`src/rtl/pheap_level.sv`:
```
// One level of a pipelined max-heap: holds 2^(LEVEL-1) entries and pushes requests to the level below.
// Optional PHEAP_LEVEL_OCC_EN adds an 'occ' output counting active entries at this level.
module pheap_level #(
    parameter int LEVELS = 4,
    parameter int LEVEL  = 2,
    parameter int KW     = 16,
    parameter int VW     = 16,
    localparam int CW    = LEVELS,
    localparam int AW    = LEVEL - 1,
    localparam int KVW   = KW + VW,
    localparam int EW    = KW + VW + CW + 1
) (
    input  logic           clk,
    input  logic           rst,
    input  logic           up_start,
    input  logic [1:0]     up_op,
    input  logic [KVW-1:0] up_kv,
    input  logic [AW-1:0]  up_addr,
    input  logic [AW-1:0]  up_raddr,
    output logic [EW-1:0]  up_rdL,
    output logic [EW-1:0]  up_rdR,
    output logic [AW:0]    dn_raddr,
    input  logic [EW-1:0]  dn_rdL,
    input  logic [EW-1:0]  dn_rdR,
    output logic           dn_start,
    output logic [1:0]     dn_op,
    output logic [KVW-1:0] dn_kv,
    output logic [AW:0]    dn_addr,
    output logic [1:0]     done,
    output logic           busy,
    output logic           ovf
`ifdef PHEAP_LEVEL_OCC_EN
    ,
    output logic [AW+1:0]  occ
`endif
);
    // state | meaning
    // IDLE  | waiting for a request from the level above
    // EXEC  | one cycle: update own entry, optionally issue request below
    typedef enum logic {S_IDLE, S_EXEC} state_t;

    localparam logic [1:0] OP_LEQ = 2'b00, OP_DEQ = 2'b01, OP_ENQ_DEQ = 2'b10, OP_NOP = 2'b11;
    localparam logic [1:0] D_DONE = 2'b00, D_WAIT = 2'b01, D_NEXT = 2'b10;
    localparam logic [CW-1:0] RST_CAP = CW'((2 ** (LEVELS - LEVEL + 1)) - 1);
    localparam logic [EW-1:0] RST_ENTRY = {{KVW{1'b0}}, RST_CAP, 1'b0};

    state_t         r_state;
    logic [1:0]     r_op;
    logic [KVW-1:0] r_kv;
    logic [AW-1:0]  r_addr;
    logic [EW-1:0]  r_mem [2**AW];
    logic           r_dn_start, r_busy, r_ovf;
    logic [1:0]     r_dn_op, r_done;
    logic [KVW-1:0] r_dn_kv;
    logic [AW:0]    r_dn_addr;

    logic [AW-1:0]  w_pair;
    logic [EW-1:0]  w_e;
    logic [KVW-1:0] w_e_kv, w_cl_kv, w_cr_kv, w_ch_kv, w_hi_kv, w_lo_kv;
    logic [KW-1:0]  w_e_key, w_in_key, w_cl_key, w_cr_key, w_ch_key;
    logic [CW-1:0]  w_e_cap, w_cl_cap, w_cr_cap, w_cap_dec, w_cap_inc;
    logic           w_e_act, w_cl_act, w_cr_act, w_any_act, w_sel_r;
    logic           w_in_gt_e, w_leq_r, w_full, w_enq_keep;

    assign w_pair   = up_raddr & ~AW'(1);
    assign up_rdL   = r_mem[w_pair];
    assign up_rdR   = r_mem[w_pair | AW'(1)];
    assign dn_raddr = {r_addr, 1'b0};

    assign w_e      = r_mem[r_addr];
    assign w_e_kv   = w_e[EW-1 -: KVW];
    assign w_e_key  = w_e[EW-1 -: KW];
    assign w_e_cap  = w_e[CW:1];
    assign w_e_act  = w_e[0];
    assign w_in_key = r_kv[KVW-1 -: KW];

    assign w_cl_kv  = dn_rdL[EW-1 -: KVW];
    assign w_cl_key = dn_rdL[EW-1 -: KW];
    assign w_cl_cap = dn_rdL[CW:1];
    assign w_cl_act = dn_rdL[0];
    assign w_cr_kv  = dn_rdR[EW-1 -: KVW];
    assign w_cr_key = dn_rdR[EW-1 -: KW];
    assign w_cr_cap = dn_rdR[CW:1];
    assign w_cr_act = dn_rdR[0];

    // Larger active child, left wins ties; used by both DEQ and ENQ_DEQ.
    assign w_any_act  = w_cl_act | w_cr_act;
    assign w_sel_r    = w_cr_act & (~w_cl_act | (w_cr_key > w_cl_key));
    assign w_ch_kv    = w_sel_r ? w_cr_kv : w_cl_kv;
    assign w_ch_key   = w_sel_r ? w_cr_key : w_cl_key;
    assign w_enq_keep = ~w_any_act | (w_in_key > w_ch_key);

    assign w_in_gt_e = w_in_key > w_e_key;
    assign w_hi_kv   = w_in_gt_e ? r_kv : w_e_kv;
    assign w_lo_kv   = w_in_gt_e ? w_e_kv : r_kv;
    assign w_leq_r   = w_cr_cap > w_cl_cap;
    assign w_full    = (w_cl_cap == '0) && (w_cr_cap == '0);
    assign w_cap_dec = (w_e_cap == '0) ? '0 : w_e_cap - CW'(1);
    assign w_cap_inc = w_e_cap + CW'(1);

    always_ff @(posedge clk) begin
        if (rst) begin
            r_state    <= S_IDLE;
            r_op       <= OP_LEQ;
            r_kv       <= '0;
            r_addr     <= '0;
            r_dn_start <= 1'b0;
            r_dn_op    <= '0;
            r_dn_kv    <= '0;
            r_dn_addr  <= '0;
            r_ovf      <= 1'b0;
            r_busy     <= 1'b0;
            r_done     <= D_DONE;
            for (int i = 0; i < 2**AW; i++) r_mem[i] <= RST_ENTRY;
        end else begin
            r_dn_start <= 1'b0;
            r_dn_op    <= '0;
            r_dn_kv    <= '0;
            r_dn_addr  <= '0;
            r_ovf      <= 1'b0;
            case (r_state)
                S_IDLE: begin
                    if (up_start && up_op != OP_NOP) begin
                        r_state <= S_EXEC;
                        r_busy  <= 1'b1;
                        r_op    <= up_op;
                        r_kv    <= up_kv;
                        r_addr  <= up_addr;
                        r_done  <= D_WAIT;
                    end else begin
                        r_done  <= D_DONE;
                    end
                end
                S_EXEC: begin
                    r_state <= S_IDLE;
                    r_busy  <= 1'b0;
                    r_done  <= D_DONE;
                    case (r_op)
                        OP_LEQ: begin
                            if (!w_e_act) begin
                                r_mem[r_addr] <= {r_kv, w_cap_dec, 1'b1};
                            end else if (w_full) begin
                                r_mem[r_addr] <= {w_hi_kv, w_e_cap, 1'b1};
                                r_ovf         <= 1'b1;
                            end else begin
                                r_mem[r_addr] <= {w_hi_kv, w_cap_dec, 1'b1};
                                r_dn_start    <= 1'b1;
                                r_dn_op       <= OP_LEQ;
                                r_dn_kv       <= w_lo_kv;
                                r_dn_addr     <= {r_addr, w_leq_r};
                                r_done        <= D_NEXT;
                            end
                        end
                        OP_DEQ: begin
                            if (!w_any_act) begin
                                r_mem[r_addr] <= {{KVW{1'b0}}, w_cap_inc, 1'b0};
                            end else begin
                                r_mem[r_addr] <= {w_ch_kv, w_cap_inc, 1'b1};
                                r_dn_start    <= 1'b1;
                                r_dn_op       <= OP_DEQ;
                                r_dn_addr     <= {r_addr, w_sel_r};
                                r_done        <= D_NEXT;
                            end
                        end
                        default: begin
                            if (w_enq_keep) begin
                                r_mem[r_addr] <= {r_kv, w_e_cap, 1'b1};
                            end else begin
                                r_mem[r_addr] <= {w_ch_kv, w_e_cap, 1'b1};
                                r_dn_start    <= 1'b1;
                                r_dn_op       <= OP_ENQ_DEQ;
                                r_dn_kv       <= r_kv;
                                r_dn_addr     <= {r_addr, w_sel_r};
                                r_done        <= D_NEXT;
                            end
                        end
                    endcase
                end
                default: r_state <= S_IDLE;
            endcase
        end
    end

    assign dn_start = r_dn_start;
    assign dn_op    = r_dn_op;
    assign dn_kv    = r_dn_kv;
    assign dn_addr  = r_dn_addr;
    assign done     = r_done;
    assign busy     = r_busy;
    assign ovf      = r_ovf;

`ifdef PHEAP_LEVEL_OCC_EN
    logic [AW+1:0] r_occ;
    logic          w_occ_inc, w_occ_dec;

    // A DEQ on an already empty entry leaves the count alone.
    assign w_occ_inc = (r_state == S_EXEC) && (r_op == OP_LEQ) && !w_e_act;
    assign w_occ_dec = (r_state == S_EXEC) && (r_op == OP_DEQ) && !w_any_act && w_e_act;

    always_ff @(posedge clk) begin
        if (rst)            r_occ <= '0;
        else if (w_occ_inc) r_occ <= r_occ + (AW+2)'(1);
        else if (w_occ_dec) r_occ <= r_occ - (AW+2)'(1);
    end

    assign occ = r_occ;
`endif
endmodule
```
`config.mk`:
```
export PLATFORM = asap7
export DESIGN_NAME = pheap_level
export DESIGN_NICKNAME = d
export VERILOG_FILES = /design/src/rtl/pheap_level.sv
export SDC_FILE = /design/constraint.sdc
export NUM_CORES = 1
export LEC_CHECK = 0
export BUFFER_PORTS_ARGS = -buffer_cell BUFx4_ASAP7_75t_R
export CAP_MARGIN = 5
export CORE_ASPECT_RATIO = 1.25
export CORE_MARGIN = 1
export CORE_UTILIZATION = 30
export CORNER = BC
export DETAILED_ROUTE_END_ITERATION = 12
export GPL_ROUTABILITY_DRIVEN = 1
export SYNTH_ARGS = -nofsm -noshare
export SYNTH_HDL_FRONTEND = slang
export SYNTH_SLANG_ARGS = --single-unit
```
`constraint.sdc`:
```
# times in ps, capacitances in fF
create_clock -name clk -period 530 [get_ports clk]
set_input_delay 79.5 -clock clk [delete_from_list [all_inputs] [get_ports clk]]
set_output_delay 79.5 -clock clk [all_outputs]
set_load 1 [all_outputs]
```
==> qor.csv, run 1 <==
metric;value;unit
min cycle time layout;464;ps
R2R setup slack;67;ps
cts hold-fix bufs;0;
fillers;2535;
setup bufs post-CTS;0;
critical setup path kind;primary input to flop;
Net Sw Frac;0.273;
post_cts resized;0;
sequential share of the synthesized area;0.278;
total CTS buffers;17;
Die W;22.5;um
DIE AREA;621;um2
Clk pin slew, worst setup/hold paths;11;ps
Primary FF master, synth;DFFHQNx1;
final hold slack;35.9;ps
count of unique library cells instantiated by Yosys;39;
Clk Latency, worst-skew pair;63;ps
Pins Over Slew Limit;0;
TNS Setup;0;ps
status;completed;
CTS H-tree depth;4;
unrepaired setup endpoints after global routing;false;
Lkg Pwr;126;nW
IO Count;230;
Avg Vias per Cell;7.52;
drt pass-1 iters;4;
Clk pwr share;0.447;
Routed WL;4.62;mm
Synth Area per Inst;0.115;um2
Highest Signal Layer;M5;
die height;27.6;um
R2R cell count;15;
Synth Register Bits;150;
Worst Tran Pin Value;180;ps
largest net degree at the start of global routing;67;
Vias;12899;
hpwl dp;3.23;mm
GRT overflow;0;
simple-gate share of the synthesized area;0.280;
post-synthesis xor/xnor area fraction;0.0391;
area grow syn2layout;19.1;%
CTS root buffer;BUFx8;
syn_nets;1479;
Worst Setup End Kind;flop;
share of cells above drive strength 1;0.399;
WL per Instance;2.70;um
async set-reset flop share out of synthesis;0;
Starting Density;0.304;
Yosys top cell area share;0.278;
number of max-cap violations;0;
Detail Route Antenna Nets;0;
Total GRT Usage;0.0885;
Worst Hold Class;flop to flop;
largest family of logic cells by synthesized area;compound AO/OA/AOI/OAI gates;
setup violators final;0;
crit path launch;dn_rdR[32];
Max clock buf depth;2;
Worst EP required;583;ps
Max Clock Skew;6.61;ps
clock sink count;150;
area post-placement;179;um2
yosys warns;1;
final instance area;187;um2
Logic pwr share;0.212;
IO buf count;227;
Fin. Hold Viols;0;
M4 wire len;427;um
Sequential Power Share;0.341;
Internal;0.000997;W
gate count after technology mapping;1366;
first-pass GRT wire length;6.81;mm
CTS tree;done;
compound-gate portion of the synthesized area;0.285;
crit path DAT;517;ps
routed wl M3;2.29;mm
First DRT Iteration DRCs;362;
largest area contributor in the netlist;DFFHQNx1;
routability congestion estimate;0.558;
Syn Std Cell Area;157;um2
Slew headroom;0.437;
post-synthesis adder-cell area fraction;0.0100;
Max Freq;2.15;GHz
Worst Setup EP;r_mem[1][16];
Row Count;94;
Critical Path Start Type;primary input;
worst-path fanout max;62;
DRC violations left;0;
net switching component of the power;0.000374;W
Routed M2 length;1.75;mm
main area contributors after synthesis;DFFHQNx1, NOR2x1, AND2x2, AO221x1, OA211x2;
Nets;1627;
core occupancy in the finished layout;0.362;
vias in the first global route;12005;
core area;518;um2
worst IR drop on VDD;0.00490;V
PwrDens;7320;nW/um2
reg2reg end;r_mem[0][7];
Final period util;0.876;
Ant. Diodes;0;
-- power groups by stage --
stage | Combinational (W) | Sequential [W] | Clock [W]
4_1_cts | 0.000292 | 0.000468 | 0.000620
6_report | 0.000291 | 0.000468 | 0.000613
3_3_place_gp | 0.000290 | 0.000480 | 0
2_1_floorplan | 0.000232 | 0.000471 | 0
3_5_place_dp | 0.000291 | 0.000480 | 0
5_1_grt | 0.000304 | 0.000468 | 0.000634
-- cell families after synthesis --
logic type | after synthesis
flops | 150
fa+ha+maj | 12
simple gates | 496
xor+xnor | 38
buf+inv | 291
other cells | 1
compound gates | 378
-- how the worst min path moves through the flow --
| stage | startpoint | endpoint | slack [ps] | depth (start not counted) |
|---|---|---|---|---|
| 2_1_floorplan | r_kv[0] | dn_kv[0] | 38 | 1 |
| 3_3_place_gp | r_kv[1] | dn_kv[1] | 39 | 1 |
| 3_5_place_dp | r_kv[3] | dn_kv[3] | 39 | 1 |
| 4_1_cts | r_kv[15] | dn_kv[15] | 36 | 1 |
| 5_1_grt | r_kv[15] | dn_kv[15] | 37 | 1 |
| 6_report | r_kv[15] | dn_kv[15] | 36 | 1 |
-- Yosys cell counts (2+ instances only) --
cell type,n
BUFx3,5
NOR2x1,136
AND3x1,79
INVx1,171
AO211x2,4
XNOR2x1,4
OR2x2,24
OR4x1,10
AO21x2,2
AOI221x1,6
AOI22x1,4
MAJx2,12
DFFHQNx1,150
AND5x1,2
OAI22x1,35
OA211x2,89
XOR2x2,5
XNOR2x2,29
AND4x1,14
BUFx2,108
AO221x1,76
OA21x2,26
OR3x1,14
AO22x1,4
AND2x2,128
OA22x2,3
BUFx6f,5
OAI21x1,6
NAND2x1,86
AOI21x1,8
AO21x1,113
-- per-layer routing --
layer / vias up / GRT usage
M7: - / 0
M6: 0 / 0
M5: 0 / 0.0230
M4: 136 / 0.0276
M3: 789 / 0.185
M2: 7017 / 0.194
M1: 4957 / -
-- cell usage in the layout (no fill, tap or decap), drive strengths merged --
cell	netlist	layout
BUF	119	271
INV	172	179
DFFHQN	150	150
NOR2	136	136
AND2	129	129
AO21	115	115
OA211	89	89
NAND2	86	86
AND3	79	79
AO221	76	76
OAI22	35	35
XNOR2	33	33
OA21	26	26
OR2	24	24
AND4	14	14
OR3	14	14
MAJ	12	12
OR4	10	10
AOI21	8	8
OAI21	6	6
AOI221	6	6
XOR2	5	5
AO211	4	4
AO22	4	4
AOI22	4	4
OA22	3	3
AND5	3	3
CKINVDC	0	2
OR5	1	1
AO32	1	1
AOI211	1	1
TIELO	1	1
-- area by class of cell --
cell class | count | area (um2) | area share
clock inverter | 9 | 1.28 | 0.00684
multi-input combinational | 924 | 96.9 | 0.517
inverter | 172 | 7.58 | 0.0404
tap | 188 | 5.48 | 0.0292
sequential | 150 | 43.7 | 0.233
tie | 1 | 0.0437 | 0.000233
timing repair buffer | 248 | 25.4 | 0.136
clock buffer | 23 | 7.04 | 0.0376
-- state kept, by name (all words and copies together) (netlist names), named ones only --
signal and count:
r_mem 74, dn_kv 32, r_kv 32, dn_addr 2
dn_op 2, r_op 2, busy 1, dn_start 1
ovf 1, r_addr 1, r_state 1
-- critical path, cell delays in order --
cell     delay (ps)
BUFx4            19
XNOR2x1          15
OA211x2          26
AO221x1          23
AO21x1           15
AO21x1           34
OAI21x1          20
BUFx3            28
AO21x1           37
XNOR2x2          28
AND4x1           27
AND4x1           37
NAND2x2          11
BUFx6f           19
AND3x1           25
AO221x1          22
-- stage by stage --
step,setup WS (ps),cells,total power (W)
floorplan,90.5,1366,0.000703
global placement,22.3,1683,0.000770
detailed placement,18.3,1683,0.000771
CTS,76.5,1715,0.00138
global route,55.7,1715,0.00141
finish,65.9,1715,0.00137
(Power assumes the default switching activity.)
==> inputs of run 2 (changes only) <==
--- a/config.mk
+++ b/config.mk
@@ -7,12 +7,16 @@
 export LEC_CHECK = 0
 export BUFFER_PORTS_ARGS = -buffer_cell BUFx4_ASAP7_75t_R
 export CAP_MARGIN = 5
+export CELL_PAD_IN_SITES_DETAIL_PLACEMENT = 0
+export CELL_PAD_IN_SITES_GLOBAL_PLACEMENT = 1
 export CORE_ASPECT_RATIO = 1.25
 export CORE_MARGIN = 1
 export CORE_UTILIZATION = 30
 export CORNER = BC
 export DETAILED_ROUTE_END_ITERATION = 12
 export GPL_ROUTABILITY_DRIVEN = 1
+export PLACE_DENSITY_LB_ADDON = 0.1
+export RECOVER_POWER = 50
 export SYNTH_ARGS = -nofsm -noshare
 export SYNTH_HDL_FRONTEND = slang
 export SYNTH_SLANG_ARGS = --single-unit
==> run 2 against run 1 <==
Effect of this change: the flow now finishes with violations (capacitance limit, slew limit); register-to-register slack got worse by 13 ps; clock skew down 0.73 ps; sequential power about the same; non-clock buffer count up 3; via count is 0.89% lower; critical path depth shrank 1; final cell count hardly changed; sequential share of layout area about the same; worst setup slack worse by 11 ps; power grew 1.0%; core utilization hardly changed.
==> qor.csv, run 2 (synthesis results as in run 1) <==
metric;value;unit;change
status;finished with violations;;
failing checks;capacitance limit, slew limit;;
crit path DAT;524;ps;+7 ps
DRC violations left;0;;unchanged
Ant. Diodes;0;;unchanged
setup violators final;0;;unchanged
Clk Latency, worst-skew pair;62;ps;about the same
Lkg Pwr;127;nW;+0.26%
Reg with most FFs;r_mem;;
IO Count;230;;unchanged
Clk pwr share;0.450;;+0.003
PwrDens;7400;nW/um2;+1.1%
Sequential Power Share;0.338;;-0.003
Worst Setup End Kind;flop;;
multi-input logic area;96.9;um2;about the same
Worst EP required;579;ps;-4 ps
DIE AREA;621;um2;unchanged
post_cts resized;0;;unchanged
fillers;2644;;+4.3%
most frequent cells in the layout;BUFx4, INVx1, DFFHQNx1, NOR2x1, AND2x2;;
max FFs per register;74;;unchanged
Max Freq;2.10;GHz;-2.3%
Die W;22.5;um;unchanged
worst IR drop on VDD;0.00317;V;-35%
fin cells;1716;;+0.058%
WL per Instance;2.86;um;+6.0%
Net Sw Frac;0.259;;-0.0137
drt pass-1 iters;4;;unchanged
Worst Hold Class;flop to flop;;
Starting Density;0.304;;unchanged
worst-path fanout max;40;;-35%
Avg Vias per Cell;7.45;;-0.95%
number of max-cap violations;1;;+1
share of cells above drive strength 1;0.399;;about the same
Detail Route Antenna Nets;0;;unchanged
final hold slack;38.0;ps;+2.11 ps
Max clock buf depth;2;;unchanged
setup bufs post-CTS;0;;unchanged
Pins Over Slew Limit;49;;+49
GRT overflow;0;;unchanged
net switching component of the power;0.000359;W;-4.0%
placed instance count;1686;;+0.18%
TNS Setup;0;ps;unchanged
routed wl M3;2.37;mm;+3.4%
Fin. Hold Viols;0;;unchanged
unrepaired setup endpoints after global routing;false;;
Slew headroom;-0.103;;-0.540
critical setup path kind;flop to flop;;
largest net degree at the start of global routing;64;;-4.5%
M4 wire len;361;um;-15%
Worst Tran Pin Value;353;ps;+173 ps
Routed M2 length;2.04;mm;+16%
Nets;1630;;+0.18%
Routed WL;4.90;mm;+6.0%
hpwl dp;3.36;mm;+4.0%
register area;43.7;um2;unchanged
Total GRT Usage;0.0937;;+0.00517
Row Count;94;;unchanged
commonest non-fill, non-tap cell in the layout;BUFx4;;
Tot Pwr;0.00139;W;+1.0%
First DRT Iteration DRCs;314;;-13%
clock sink count;150;;unchanged
area grow syn2layout;19.0;%;about the same
Logic pwr share;0.212;;about the same
Max Clock Skew;5.88;ps;-0.729 ps
Internal;0.00103;W;+2.9%
min cycle time layout;475;ps;+11.1 ps
die height;27.6;um;unchanged
cts hold-fix bufs;0;;unchanged
Final period util;0.897;;+0.0209
Vias;12784;;-0.89%
CTS tree;done;;
routability congestion estimate;0.546;;-2.2%
IO buf count;227;;unchanged
CTS root buffer;BUFx8;;
Clk pin slew, worst setup/hold paths;10;ps;about the same
Critical Path Start Type;flop;;
total CTS buffers;17;;unchanged
vias in the first global route;11783;;-1.8%
core area;518;um2;unchanged
first-pass GRT wire length;7.13;mm;+4.6%
CTS H-tree depth;4;;unchanged
-- run 2: per-layer routing --
metal  up-vias  share of wire  track usage
M5           0          0.026       0.0220
M7           -              0            0
M2        7080           0.42        0.212
M1        4959              -            -
M3         626           0.48        0.191
M4         119          0.074       0.0304
M6           0              0            0
-- run 2: stage by stage --
stage	util	instance area [um2]	worst slack, ps
after detailed placement	0.346	179	13.3
after global routing	0.362	187	36.2
after global placement	0.346	179	16.7
after floorplan	-	157	90.5
after CTS	0.362	187	74.5
final	0.362	187	54.8
-- run 2: worst paths after layout --
check	start	to	slack, ps	cells after the start
setup reg to reg	flop	r_mem[1][31]	55	15
hold / removal	r_kv[14]	dn_kv[14]	38	1
hold reg to reg	r_kv[14]	dn_kv[14]	38	1
setup / recovery	flop	r_mem[1][31]	55	15
-- run 2: worst max-delay path, stage by stage, from the launching register on --
cell and delay [ps]:
DFFHQNx1 38, BUFx2 54, AND2x2 34, AO21x1 26, MAJx2 25, MAJx2 20
MAJx2 20, AO221x1 22, AO21x1 20, AO221x1 27, NAND2x1 46, BUFx6f 32
AOI221x1 23, NOR2x1 13, AND3x1 19, AO221x1 16
-- run 2: cell type report --
cell class | count | share of cell area
inverter | 172 | 0.0405
clock buffer | 28 | 0.0417
tap | 188 | 0.0293
tie | 1 | 0.000234
timing repair buffer | 251 | 0.137
clock inverter | 2 | 0.000934
sequential | 150 | 0.234
multi-input combinational | 924 | 0.517
-- run 2: power groups by stage --
| stage | combinational (W) | clock (W) | sequential [W] |
|---|---|---|---|
| 4_1_cts | 0.000294 | 0.000632 | 0.000469 |
| 6_report | 0.000294 | 0.000623 | 0.000468 |
| 2_1_floorplan | 0.000232 | 0 | 0.000471 |
| 3_3_place_gp | 0.000293 | 0 | 0.000481 |
| 3_5_place_dp | 0.000294 | 0 | 0.000481 |
| 5_1_grt | 0.000308 | 0.000645 | 0.000469 |
==> inputs of run 3 (changes only) <==
--- a/config.mk
+++ b/config.mk
@@ -15,6 +15,7 @@
 export CORNER = BC
 export DETAILED_ROUTE_END_ITERATION = 12
 export GPL_ROUTABILITY_DRIVEN = 1
+export MAX_ROUTING_LAYER = M5
 export PLACE_DENSITY_LB_ADDON = 0.1
 export RECOVER_POWER = 50
 export SYNTH_ARGS = -nofsm -noshare
==> run 3 against run 2 <==
Effect of this change: flip-flop and latch count unchanged; power grew 2.4%; register-to-register slack got worse by 3 ps; count of clock-buffer cells in the layout is 3 higher; critical path type unchanged; final area grew 0.27%; clock power rose by 5.1%; critical path depth did not move; combinational power hardly changed; via count grew 0.22%; first-iteration DRC count decreased by 8.3%; sequential share of layout area shrank 0.064 points; the flow still finishes with violations (capacitance limit, slew limit); global-route usage increased by 3.0 points.
==> qor.csv, run 3 (synthesis results as in run 1) <==
metric;value;unit;change
total CTS buffers;17;;unchanged
CTS H-tree depth;4;;unchanged
Lkg Pwr;127;nW;+0.36%
Slew headroom;-0.110;;-0.00731
fin cells;1719;;+0.17%
Worst Setup End Kind;flop;;
DRC violations left;0;;unchanged
Final period util;0.902;;+0.00514
routability congestion estimate;0.589;;+7.9%
setup violators final;0;;unchanged
placed instance count;1687;;+0.059%
WL per Instance;2.86;um;+0.23%
Detail Route Antenna Nets;0;;unchanged
CTS tree;done;;
Total GRT Usage;0.124;;+0.0299
PwrDens;7550;nW/um2;+2.1%
Row Count;94;;unchanged
core occupancy in the finished layout;0.363;;+0.000985
Max Freq;2.09;GHz;-0.57%
Die W;22.5;um;unchanged
number of max-cap violations;1;;unchanged
drt pass-1 iters;4;;unchanged
Fin. Hold Viols;0;;unchanged
CP bufs+invs;2;;unchanged
Pins Over Slew Limit;49;;unchanged
Max Clock Skew;5.86;ps;-0.0191 ps
worst IR drop on VDD;0.00317;V;about the same
failing checks;capacitance limit, slew limit;;
IO buf count;227;;unchanged
Max clock buf depth;2;;unchanged
CTS root buffer;BUFx8;;
Worst path top cell family by delay;compound AO/OA/AOI/OAI gates;;
unrepaired setup endpoints after global routing;false;;
clock sink count;150;;unchanged
Worst Hold Class;flop to flop;;
HP Start;r_kv[14];;
DIE AREA;621;um2;unchanged
most frequent cells in the layout;BUFx4, INVx1, DFFHQNx1, NOR2x1, AND2x2;;
Clk Latency, worst-skew pair;63;ps;about the same
CP cell instances;BUFx2 -> AND2x2 -> AO21x1 -> MAJx2 -> MAJx2 -> MAJx2 -> AO221x1 -> AO21x1 -> AO221x1 -> NAND2x1 -> BUFx6f -> AOI221x1 -> NOR2x1 -> AND3x1 -> AO221x1;;
post_cts resized;0;;unchanged
GRT overflow;0;;unchanged
worst-path fanout max;40;;unchanged
largest net degree at the start of global routing;64;;unchanged
Ant. Diodes;0;;unchanged
area grow syn2layout;19.3;%;
Vias;12812;;+0.22%
Starting Density;0.304;;unchanged
min cycle time layout;478;ps;+2.73 ps
critical setup path kind;flop to flop;;
IO Count;230;;unchanged
setup bufs post-CTS;0;;unchanged
First DRT Iteration DRCs;288;;-8.3%
Routed WL;4.92;mm;+0.41%
TNS Setup;0;ps;unchanged
status;finished with violations;;
Nets;1631;;+0.061%
Avg Vias per Cell;7.45;;about the same
cts hold-fix bufs;0;;unchanged
commonest non-fill, non-tap cell in the layout;BUFx4;;
die height;27.6;um;unchanged
max FFs per register;74;;unchanged
Worst Tran Pin Value;355;ps;+2.34 ps
first-pass GRT wire length;7.20;mm;+1.1%
Reg with most FFs;r_mem;;
hpwl dp;3.38;mm;+0.71%
crit path DAT;529;ps;+5 ps
Critical Path Max Stage Delay;52;ps;-2 ps
Slowest-stage cell, CP;BUFx2;;
vias in the first global route;11930;;+1.2%
share of cells above drive strength 1;0.400;;+0.00118
Worst EP required;581;ps;+2 ps
core area;518;um2;unchanged
Clk pin slew, worst setup/hold paths;10;ps;about the same
Critical Path Start Type;flop;;
run 3: cell types whose count changed in the layout (fill, tap and decap cells not counted), sizes merged:
cell / previous run / this run
INV: 174 / 173
BUF: 279 / 283
run 3: final cells by class:
class                           instances  area, um2
Tie cell                                1     0.0437
Clock inverter                          1     0.0729
Multi-Input combinational cell        924       96.9
Sequential cell                       150       43.7
Fill cell                            2672        330
Tap cell                              188       5.48
Clock buffer                           31       8.40
Timing Repair Buffer                  252       25.6
Inverter                              172       7.58
run 3: routing by layer:
layer / vias to the layer above / wire length (um) / global-route usage
M4: 127 / 319 / 0.0229
M5: 0 / 134 / 0.0242
M2: 7105 / 2070 / 0.219
M7: - / 0 / -
M6: 0 / 0 / -
M3: 617 / 2400 / 0.194
M1: 4963 / - / -
run 3: power by group:
part,switching (W),internal (W),total [W]
Combinational,0.000137,0.000157,0.000295
Sequential,0.0000206,0.000448,0.000468
Clock,0.000205,0.000450,0.000655
Total,0.000363,0.00106,0.00142
run 3: per-stage QoR:
| stage | area [um2] | hold slack, ps | power [W] | setup slack [ps] |
|---|---|---|---|---|
| finish | 188 | 37.1 | 0.00142 | 52.1 |
| global route | 188 | 38.4 | 0.00145 | 32.5 |
| CTS | 188 | 36.4 | 0.00143 | 76.2 |
| detailed placement | 180 | 38.8 | 0.000774 | 30.0 |
| global placement | 180 | 39.5 | 0.000774 | 31.5 |
| floorplan | 157 | 37.7 | 0.000703 | 90.5 |
run 3: final timing paths:
| kind | endpoint | slack, ps | depth (start not counted) |
|---|---|---|---|
| setup / recovery | r_mem[0][25] | 52 | 15 |
| hold / removal | dn_kv[14] | 37 | 1 |
| setup reg to reg | r_mem[0][25] | 52 | 15 |
| hold reg to reg | dn_kv[14] | 37 | 1 |
